### config.mk
export PLATFORM = ihp-sg13g2
export DESIGN_NAME = serial_rx_package
export DESIGN_NICKNAME = d
export VERILOG_FILES = /design/src/rtl/serial_pkg.sv /design/src/rtl/serial_rx_core.sv /design/src/rtl/serial_rx_package.sv
export SDC_FILE = /design/constraint.sdc
export NUM_CORES = 1
export LEC_CHECK = 0
export BUFFER_PORTS_ARGS = -buffer_cell sg13g2_buf_1
export CAP_MARGIN = 30
export CORE_AREA = 24 24 150 153
export DETAILED_ROUTE_END_ITERATION = 8
export DIE_AREA = 0 0 174 177
export GPL_TIMING_DRIVEN = 0
export PLACE_DENSITY = 0.84
export SYNTH_ARGS = -nofsm -noshare
export SYNTH_HDL_FRONTEND = slang
export SYNTH_SLANG_ARGS = --single-unit
### constraint.sdc
create_clock -name clk -period 2.2 [get_ports clk]
set_clock_uncertainty 0.1 [all_clocks]
set_input_delay 0.11 -clock clk [delete_from_list [all_inputs] [get_ports clk]]
set_output_delay 0.11 -clock clk [all_outputs]
set_load 0.03 [all_outputs]
### src/rtl/serial_pkg.sv
// Shared definitions for the serial packet link (RX and TX sides).
// Frame format is 8N1-style: start=0, data LSB first, stop=1.
package serial_pkg;

  typedef enum logic [1:0] {
    IDLE  = 2'd0,
    START = 2'd1,
    DATA  = 2'd2,
    STOP  = 2'd3
  } serialState_t;

  localparam logic StartBit = 1'b0;
  localparam logic StopBit  = 1'b1;
  localparam bit   LsbFirst = 1'b1;

  // Down-counter reload for a span of n cycles (terminal count is zero).
  function automatic int unsigned spanLoad(input int unsigned n);
    return n - 1;
  endfunction

endpackage

### src/rtl/serial_rx_core.sv
// UART frame receiver: 2-FF synchroniser, frame FSM and bit timer.
// Emits one word per good frame, or a frame error on a bad stop bit.
//
// state | meaning
// IDLE  | line idle, waiting for a falling edge on rxs
// START | half a bit period in, confirm the start bit is still low
// DATA  | one sample per bit period, shifted in LSB first
// STOP  | one bit period later, sample the stop bit
module serial_rx_core
  import serial_pkg::*;
#(
  parameter int WordWidth        = 8,
  parameter int SerialTimerWidth = 8
) (
  input  logic                 clk,
  input  logic                 rst,
  input  logic                 rx,
  output logic [WordWidth-1:0] word,
  output logic                 word_done,
  output logic                 frame_err,
  output logic                 active,
  output logic                 start_det
);

  localparam int IdxWidth = (WordWidth > 1) ? $clog2(WordWidth) : 1;
  localparam logic [IdxWidth-1:0] LastIdx = IdxWidth'(WordWidth - 1);
  localparam logic [SerialTimerWidth-1:0] FullLoad =
    SerialTimerWidth'(spanLoad(2 ** SerialTimerWidth));
  localparam logic [SerialTimerWidth-1:0] HalfLoad =
    SerialTimerWidth'(spanLoad(2 ** (SerialTimerWidth - 1)));

  serialState_t state, nextState;
  logic [SerialTimerWidth-1:0] timer, timerNext;
  logic [WordWidth-1:0] shiftReg, shiftNext;
  logic [IdxWidth-1:0] bitIdx, bitIdxNext;
  logic rxMeta, rxs, rxsPrev;
  logic fallEdge, tick;

  always_ff @(posedge clk or posedge rst) begin
    if (rst) begin
      rxMeta  <= 1'b1;
      rxs     <= 1'b1;
      rxsPrev <= 1'b1;
    end else begin
      rxMeta  <= rx;
      rxs     <= rxMeta;
      rxsPrev <= rxs;
    end
  end

  assign fallEdge = rxsPrev & ~rxs;
  assign tick     = (timer == '0);

  always_ff @(posedge clk or posedge rst) begin
    if (rst) begin
      state    <= IDLE;
      timer    <= '0;
      shiftReg <= '0;
      bitIdx   <= '0;
    end else begin
      state    <= nextState;
      timer    <= timerNext;
      shiftReg <= shiftNext;
      bitIdx   <= bitIdxNext;
    end
  end

  always_comb begin
    nextState  = state;
    timerNext  = timer - 1'b1;
    shiftNext  = shiftReg;
    bitIdxNext = bitIdx;
    word_done  = 1'b0;
    frame_err  = 1'b0;
    start_det  = 1'b0;
    unique case (state)
      IDLE: begin
        timerNext = timer;
        if (fallEdge) begin
          nextState = START;
          timerNext = HalfLoad;
          start_det = 1'b1;
        end
      end
      START: begin
        if (tick) begin
          if (rxs == StartBit) begin
            nextState  = DATA;
            timerNext  = FullLoad;
            bitIdxNext = '0;
          end else begin
            // Low pulse shorter than half a bit: treat as a glitch.
            nextState = IDLE;
          end
        end
      end
      DATA: begin
        if (tick) begin
          shiftNext = WordWidth'({rxs, shiftReg} >> 1);
          timerNext = FullLoad;
          if (bitIdx == LastIdx) nextState = STOP;
          else bitIdxNext = bitIdx + 1'b1;
        end
      end
      STOP: begin
        if (tick) begin
          nextState = IDLE;
          if (rxs == StopBit) word_done = 1'b1;
          else frame_err = 1'b1;
        end
      end
      default: nextState = IDLE;
    endcase
  end

  assign word   = shiftReg;
  assign active = (state != IDLE);

endmodule

### src/rtl/serial_rx_package.sv
// Receive-side packager: collects 2**AddressWidth UART words into one wide
// word, word 0 in the low bits, with valid/error strobes and an idle timeout.
module serial_rx_package
  import serial_pkg::*;
#(
  parameter int AddressWidth     = 2,
  parameter int WordWidth        = 8,
  parameter int SerialTimerWidth = 8,
  parameter int TimeoutWidth     = 12
) (
  input  logic                                    clk,
  input  logic                                    rst,
  input  logic                                    rx,
  output logic [(2**AddressWidth)*WordWidth-1:0] data,
  output logic                                    valid,
  output logic                                    busy,
  output logic                                    error
);

  localparam int Words    = 2 ** AddressWidth;
  localparam int PkgWidth = Words * WordWidth;
  localparam logic [AddressWidth-1:0] LastWord = AddressWidth'(Words - 1);
  // Terminal count reached on the (2**TimeoutWidth - 1)th idle cycle.
  localparam logic [TimeoutWidth-1:0] GapLoad =
    TimeoutWidth'(spanLoad(2 ** TimeoutWidth - 1));

  logic [WordWidth-1:0] word;
  logic wordDone, frameErr, active, startDet;
  logic [AddressWidth-1:0] counter;
  logic [PkgWidth-1:0] pkgBuf, merged;
  logic [TimeoutWidth-1:0] gapTimer;
  logic timeoutHit;

  serial_rx_core #(
    .WordWidth        (WordWidth),
    .SerialTimerWidth (SerialTimerWidth)
  ) u_core (
    .clk       (clk),
    .rst       (rst),
    .rx        (rx),
    .word      (word),
    .word_done (wordDone),
    .frame_err (frameErr),
    .active    (active),
    .start_det (startDet)
  );

  always_comb begin
    merged = pkgBuf;
    merged[counter*WordWidth +: WordWidth] = word;
  end

  // A start edge in the expiry cycle wins over the timeout.
  assign timeoutHit = !active && (counter != '0) && (gapTimer == '0) && !startDet;

  always_ff @(posedge clk or posedge rst) begin
    if (rst) begin
      data    <= '0;
      valid   <= 1'b0;
      error   <= 1'b0;
      counter <= '0;
      pkgBuf  <= '0;
    end else begin
      valid <= 1'b0;
      error <= 1'b0;
      if (wordDone) begin
        pkgBuf  <= merged;
        counter <= counter + 1'b1;
        if (counter == LastWord) begin
          data  <= merged;
          valid <= 1'b1;
        end
      end else if (frameErr || timeoutHit) begin
        counter <= '0;
        error   <= 1'b1;
      end
    end
  end

  always_ff @(posedge clk or posedge rst) begin
    if (rst) begin
      gapTimer <= GapLoad;
    end else if (active || (counter == '0)) begin
      gapTimer <= GapLoad;
    end else if (gapTimer != '0) begin
      gapTimer <= gapTimer - 1'b1;
    end
  end

  assign busy = active | (counter != '0);

endmodule

==> run metrics, run 1 <==
run status finished, violations left; failing checks fanout limit; final worst path period need 1810 ps; actual slew at the worst max-slew pin 493 ps; Ports 38; Clock Pin Slew Worst Setup and Hold Paths 40 ps; Required @ worst endpoint 2320 ps; cts bufs inserted 17; post-synth top area share 0.627; Compound-Gate Fraction of Synth Area 0.0547; antenna cells 0; largest net degree at the start of global routing 17; Post-Syn Nets 328; Final period util 0.822; IO buf count 37; Setup crit start kind flop; CP max FO 8; mux share of post-synthesis cell area 0.159; Die ar. 30800 sq um; Worst-Skew Late Latency 340 ps; Final Setup Violations 0; Fmax 553 MHz; Post-DRT Antenna Nets 0; maxcap violations 0; Power Density 442 nW/um^2; worst slack, placed 416 ps; GR Util All Layers 0.0526; WL per Instance 28.2 microns; final WL 11400 microns; layout cell share with drive strength beyond 1 0.0938; XOR/XNOR Fraction of Synth Area 0; Mean Syn Cell Area 23.1 sq um; clock sinks 96; # fillers 791; Slew headroom 0.803; Fin. Hold Viols 0; multi-input logic area 2510 sq um; setup TNS 0 ps; most frequent cells in the layout dfrbpq_1 (96), buf_1 (68), mux2_1 (57), buf_8 (21), o21ai_1 (20); crit path DAT 1930 ps; sequential area share after synthesis 0.627; H-tree depth 4; hold_ws 94.6 ps; Layout area overhead 11.6%; area of the core 15700 sq um; initial antenna violation count 0; Slew Viols, Final 0; Starting Density 0.478; Clock Path Buffers 2; routed vias/inst 6.54; DR pass1 iterations 4; number of global-route vias before repair 2803; Yosys top cell by area dfrbpq_1; first-pass GRT wire length 18600 microns; Mapped Cells 325; Hold Crit Class flop to flop; Hold Buf Count CTS 1; RSZ-0062 raised after global routing no; Post-Layout Cell Count 405; Mapped Area 7500 sq um; global route overflow 0; setup bufs post-CTS 0; most common cell after layout, fill and taps aside dfrbpq_1; Synthesis Warnings 1; final setup margin 392 ps; DP HPWL 8640 microns; nets@finish 410; simple-gate share of the synthesized area 0.121; max-fanout violation count 1; placed insts 386; cell row count 33; root buf cell buf_4; reg2reg setup slack 390 ps; register area 4700 sq um; LEAKAGE 515 nW; CP Class flop to flop; Horiz. Die Dim 174 microns; CP endpoint kind flop; first-iteration detailed-routing DRC count 97; library cells used by synthesis 30; via count 2650; Synth Register Bits 96; Max VDD drop 5.74 mV; CTS tree built; Tap Count 0; main combinational cell family by area after synthesis multiplexers; Synth area leaders dfrbpq_1 (63%), mux2_1 (14%), o21ai_1 (2.4%); Synth Flop Type dfrbpq_1; Final Wtd Congestion 0.514; DRC 0; CTS resizes 0; Die Span Y 177 microns
==> Yosys cell counts, types with 5 or more instances <==
| cell | instances |
|---|---|
| a21oi_1 | 13 |
| buf_1 | 7 |
| buf_8 | 5 |
| dfrbpq_1 | 96 |
| inv_1 | 12 |
| mux2_1 | 57 |
| mux2_2 | 8 |
| nand2_1 | 10 |
| nand2b_1 | 6 |
| nand3_1 | 8 |
| nand4_1 | 5 |
| nor2_1 | 17 |
| nor2b_1 | 5 |
| nor3_1 | 15 |
| o21ai_1 | 20 |
| or2_1 | 5 |
==> critical path: stages (launching register included) <==
cell and delay (ps):
dfrbpq_1 180, buf_8 70, buf_1 130, or4_1 180, buf_4 100, nor4_2 180, nand4_1 150, buf_4 120
buf_8 80, buf_1 190, mux2_2 190
==> sequential cells by signal (all words and copies together), names as in the netlist <==
register / count
counter: 2
u_core.timer: 8
gapTimer: 12
u_core.rxMeta: 1
u_core.rxs: 1
u_core.state: 2
error: 1
valid: 1
pkgBuf: 24
u_core.bitIdx: 3
data: 32
u_core.rxsPrev: 1
u_core.word: 8
==> stage by stage <==
| step | util | power, mW | area [sq um] |
|---|---|---|---|
| after floorplan | - | 2.71 | 7500 |
| after global placement | 0.495 | 2.74 | 7770 |
| after detailed placement | 0.506 | 2.77 | 7940 |
| after CTS | 0.532 | 3.71 | 8350 |
| after global routing | 0.533 | 3.81 | 8370 |
| final | 0.533 | 3.70 | 8370 |
==> final cells by class <==
cell class | count | area share
repair buffers | 63 | 0.0568
multi-input cells | 201 | 0.301
clock buffers | 17 | 0.0468
plain buffers | 16 | 0.0258
flip-flops and latches | 96 | 0.562
inverters | 12 | 0.00781
==> path summary, 6_finish.rpt <==
path	from	end	cells past startpoint
max	u_core.timer[0]	data[30]	10
min	u_core.rxMeta	u_core.rxs	0
max reg2reg	u_core.timer[0]	data[30]	10
min reg2reg	u_core.rxMeta	u_core.rxs	0
max in group asynchronous	rst	data[29]	7
min in group asynchronous	rst	u_core.timer[6]	4
==> metal layers <==
metal	wire (microns)	GRT usage
Metal2	6400	0.139
Metal3	4810	0.0783
Metal4	206	0
Metal5	0	0
==> logic make-up after synthesis <==
kind of cell,Yosys count
mux,65
buf+inv,28
flops,96
simple gates,94
compound gates,42
==> power by group <==
part / internal (mW) / switching [mW]
clock: 0.549 / 0.407
sequential: 2.46 / 0.0658
combinational: 0.0902 / 0.128
No activity file was read; power rests on OpenSTA's default activity.
==> inputs of run 2 (changes only) <==
- ABC_AREA: default -> 1
- CORE_AREA: 24 24 150 153 -> 24 24 151 154
- DIE_AREA: 0 0 174 177 -> 0 0 175 178
- clock period: 2.2 -> 1.6 ns (I/O delays scaled with it)
==> run metrics, run 2 <==
most common cell after layout, fill and taps aside dfrbpq_1; CP max FO 8; register area 4710 sq um; crit path DAT 1630 ps; antenna cells 0; CTS tree built; Mean Syn Cell Area 19.0 sq um; cell row count 33; Slew headroom 0.897; Layout area overhead 14.9%; Hold Crit Class flop to flop; multi-input logic area 2500 sq um; GR Util All Layers 0.0571; Fmax 663 MHz; most frequent cell after synthesis dfrbpq_1; first-iteration detailed-routing DRC count 141; initial antenna violation count 0; Slew Viols, Final 0; Mapped Cells 402; largest net degree at the start of global routing 17; Synthesis Warnings 1; Synth area leaders dfrbpq_1 (62%), mux2_1 (9.5%), nand2_1 (7.3%); sequential area share after synthesis 0.617; root buf cell buf_4; Yosys top cell by area dfrbpq_1; run status finished, violations left; max-fanout violation count 1; Synth Register Bits 96; Synth top cells by count dfrbpq_1 (96), nand2_1 (77), o21ai_1 (57); failing checks fanout limit; design area 8750 sq um; Largest regs data x32, pkgBuf x24, gapTimer x12; post-synth top area share 0.617; Final Setup Violations 0; LEAKAGE 496 nW; Setup crit start kind flop; nets@finish 505; library cells used by synthesis 25; HP Start u_core.rxMeta; utilization after layout 0.554; WL per Instance 26.1 microns; most frequent cells in the layout dfrbpq_1 (94), nand2_1 (77), buf_1 (73), o21ai_1 (57), inv_1 (41); crit path from u_core.timer[4]; final WL 13000 microns; Die Span Y 178 microns; Clock Pin Slew Worst Setup and Hold Paths 40 ps; IO buf count 37; max FFs per register 32; layout cell share with drive strength beyond 1 0.100; Required @ worst endpoint 1720 ps; Area after DPL 8090 sq um; Clock Path Buffers 2; clock sinks 96; Tap Count 0; Final Wtd Congestion 0.489; Post-DRT Antenna Nets 0; final worst path period need 1510 ps; DP HPWL 9720 microns; global route overflow 0; Ports 38; H-tree depth 4; RR Startpoint u_core.timer[4]; first-pass GRT wire length 20500 microns; # fillers 812; cts bufs inserted 17; Top reg by flops data; Synth Flop Type dfrbpq_1; maxcap violations 0; Worst-Skew Late Latency 340 ps; number of global-route vias before repair 3224; Post-Syn Nets 405; Starting Density 0.482; Horiz. Die Dim 175 microns; DRC 0; via count 3145; Power Density 572 nW/um^2; Mapped Area 7620 sq um; Max VDD drop 5.39 mV; Fin. Hold Viols 0; area of the core 15800 sq um; routed vias/inst 6.29; CP endpoint kind flop; CP Class flop to flop; actual slew at the worst max-slew pin 258 ps; Die ar. 31200 sq um; Final period util 0.942; DR pass1 iterations 4
-- run 2: changes by cell type after synthesis, sizes merged, moves of 3 or more --
cell / previous run / this run
o21ai: 20 / 57
mux2: 65 / 40
and2: 4 / 0
nand2: 10 / 77
or3: 4 / 0
buf: 16 / 13
nand4: 5 / 0
nand3: 8 / 15
nor2: 17 / 20
nor3: 16 / 4
or2: 5 / 0
inv: 12 / 45
nor4: 7 / 0
-- run 2: layout make-up --
class,count,share of cell area
Buffer,13,0.0211
Clock buffer,17,0.0448
Inverter,45,0.0296
Multi-Input combinational cell,248,0.286
Sequential cell,96,0.538
Timing Repair Buffer,81,0.0808
-- run 2: path summary, 6_finish.rpt --
check	endpoint	depth (start not counted)	slack, ps
max	data[18]	11	90
min reg2reg	u_core.rxs	0	90
max in group asynchronous	data[30]	8	160
min in group asynchronous	u_core.state[1]	4	360
min	u_core.rxs	0	90
max reg2reg	data[18]	11	90
-- run 2: kinds of logic (layout without fill, tap and decap cells) --
group	count (synthesis)	in the layout	synth area share
multiplexers	40	40	0.0952
AND/OR/NAND/NOR	131	131	0.138
buffers and inverters	58	156	0.0552
AO/OA/AOI/OAI	76	76	0.0921
flip-flops	96	96	0.617
XOR/XNOR	1	1	0.00190
-- run 2: power breakdown --
group | total [mW] | switching, mW | internal, mW
clock | 1.30 | 0.544 | 0.754
sequential | 3.42 | 0.0470 | 3.37
combinational | 0.288 | 0.194 | 0.0938
-- run 2: timing repair --
| action | CTS | global route |
|---|---|---|
| resized for setup | 11 | 17 |
| setup buffers | 2 | 12 |
| endpoints found under the setup margin | 43 | 33 |
| hold buffers | 2 | 0 |
| endpoints found under the hold margin | 2 | 0 |
| pin swaps | 2 | 6 |
-- run 2: metal layers --
layer	global-route usage	share of wire	wire length, microns
Metal5	0	0	0
Metal4	0.000435	0.048	625
Metal2	0.151	0.54	7050
Metal3	0.0846	0.41	5360
-- run 2: critical path, stage by stage, from the launching register on --
cell and delay, ps:
dfrbpq_2 190, inv_1 50, nand3b_1 130, nor3_2 130, nand3_1 110, buf_4 100, buf_8 90, nor2_2 80
buf_8 100, buf_8 70, buf_8 80, mux2_1 160
-- run 2: metrics by stage --
| stage | std cells | hold slack [ps] | setup TNS (ps) | power, mW | setup WS, ps |
|---|---|---|---|---|---|
| 3_3_place_gp | 439 | 85.2 | -32.6 | 3.69 | -3.37 |
| 2_1_floorplan | 402 | 30.8 | 0 | 3.64 | 309 |
| 6_report | 500 | 94.8 | 0 | 5.01 | 92.8 |
| 4_1_cts | 488 | 96.3 | 0 | 5.01 | 7.69 |
| 3_5_place_dp | 467 | 86.6 | -6150 | 3.73 | -293 |
| 5_1_grt | 500 | 90.2 | -23.6 | 5.15 | -23.2 |
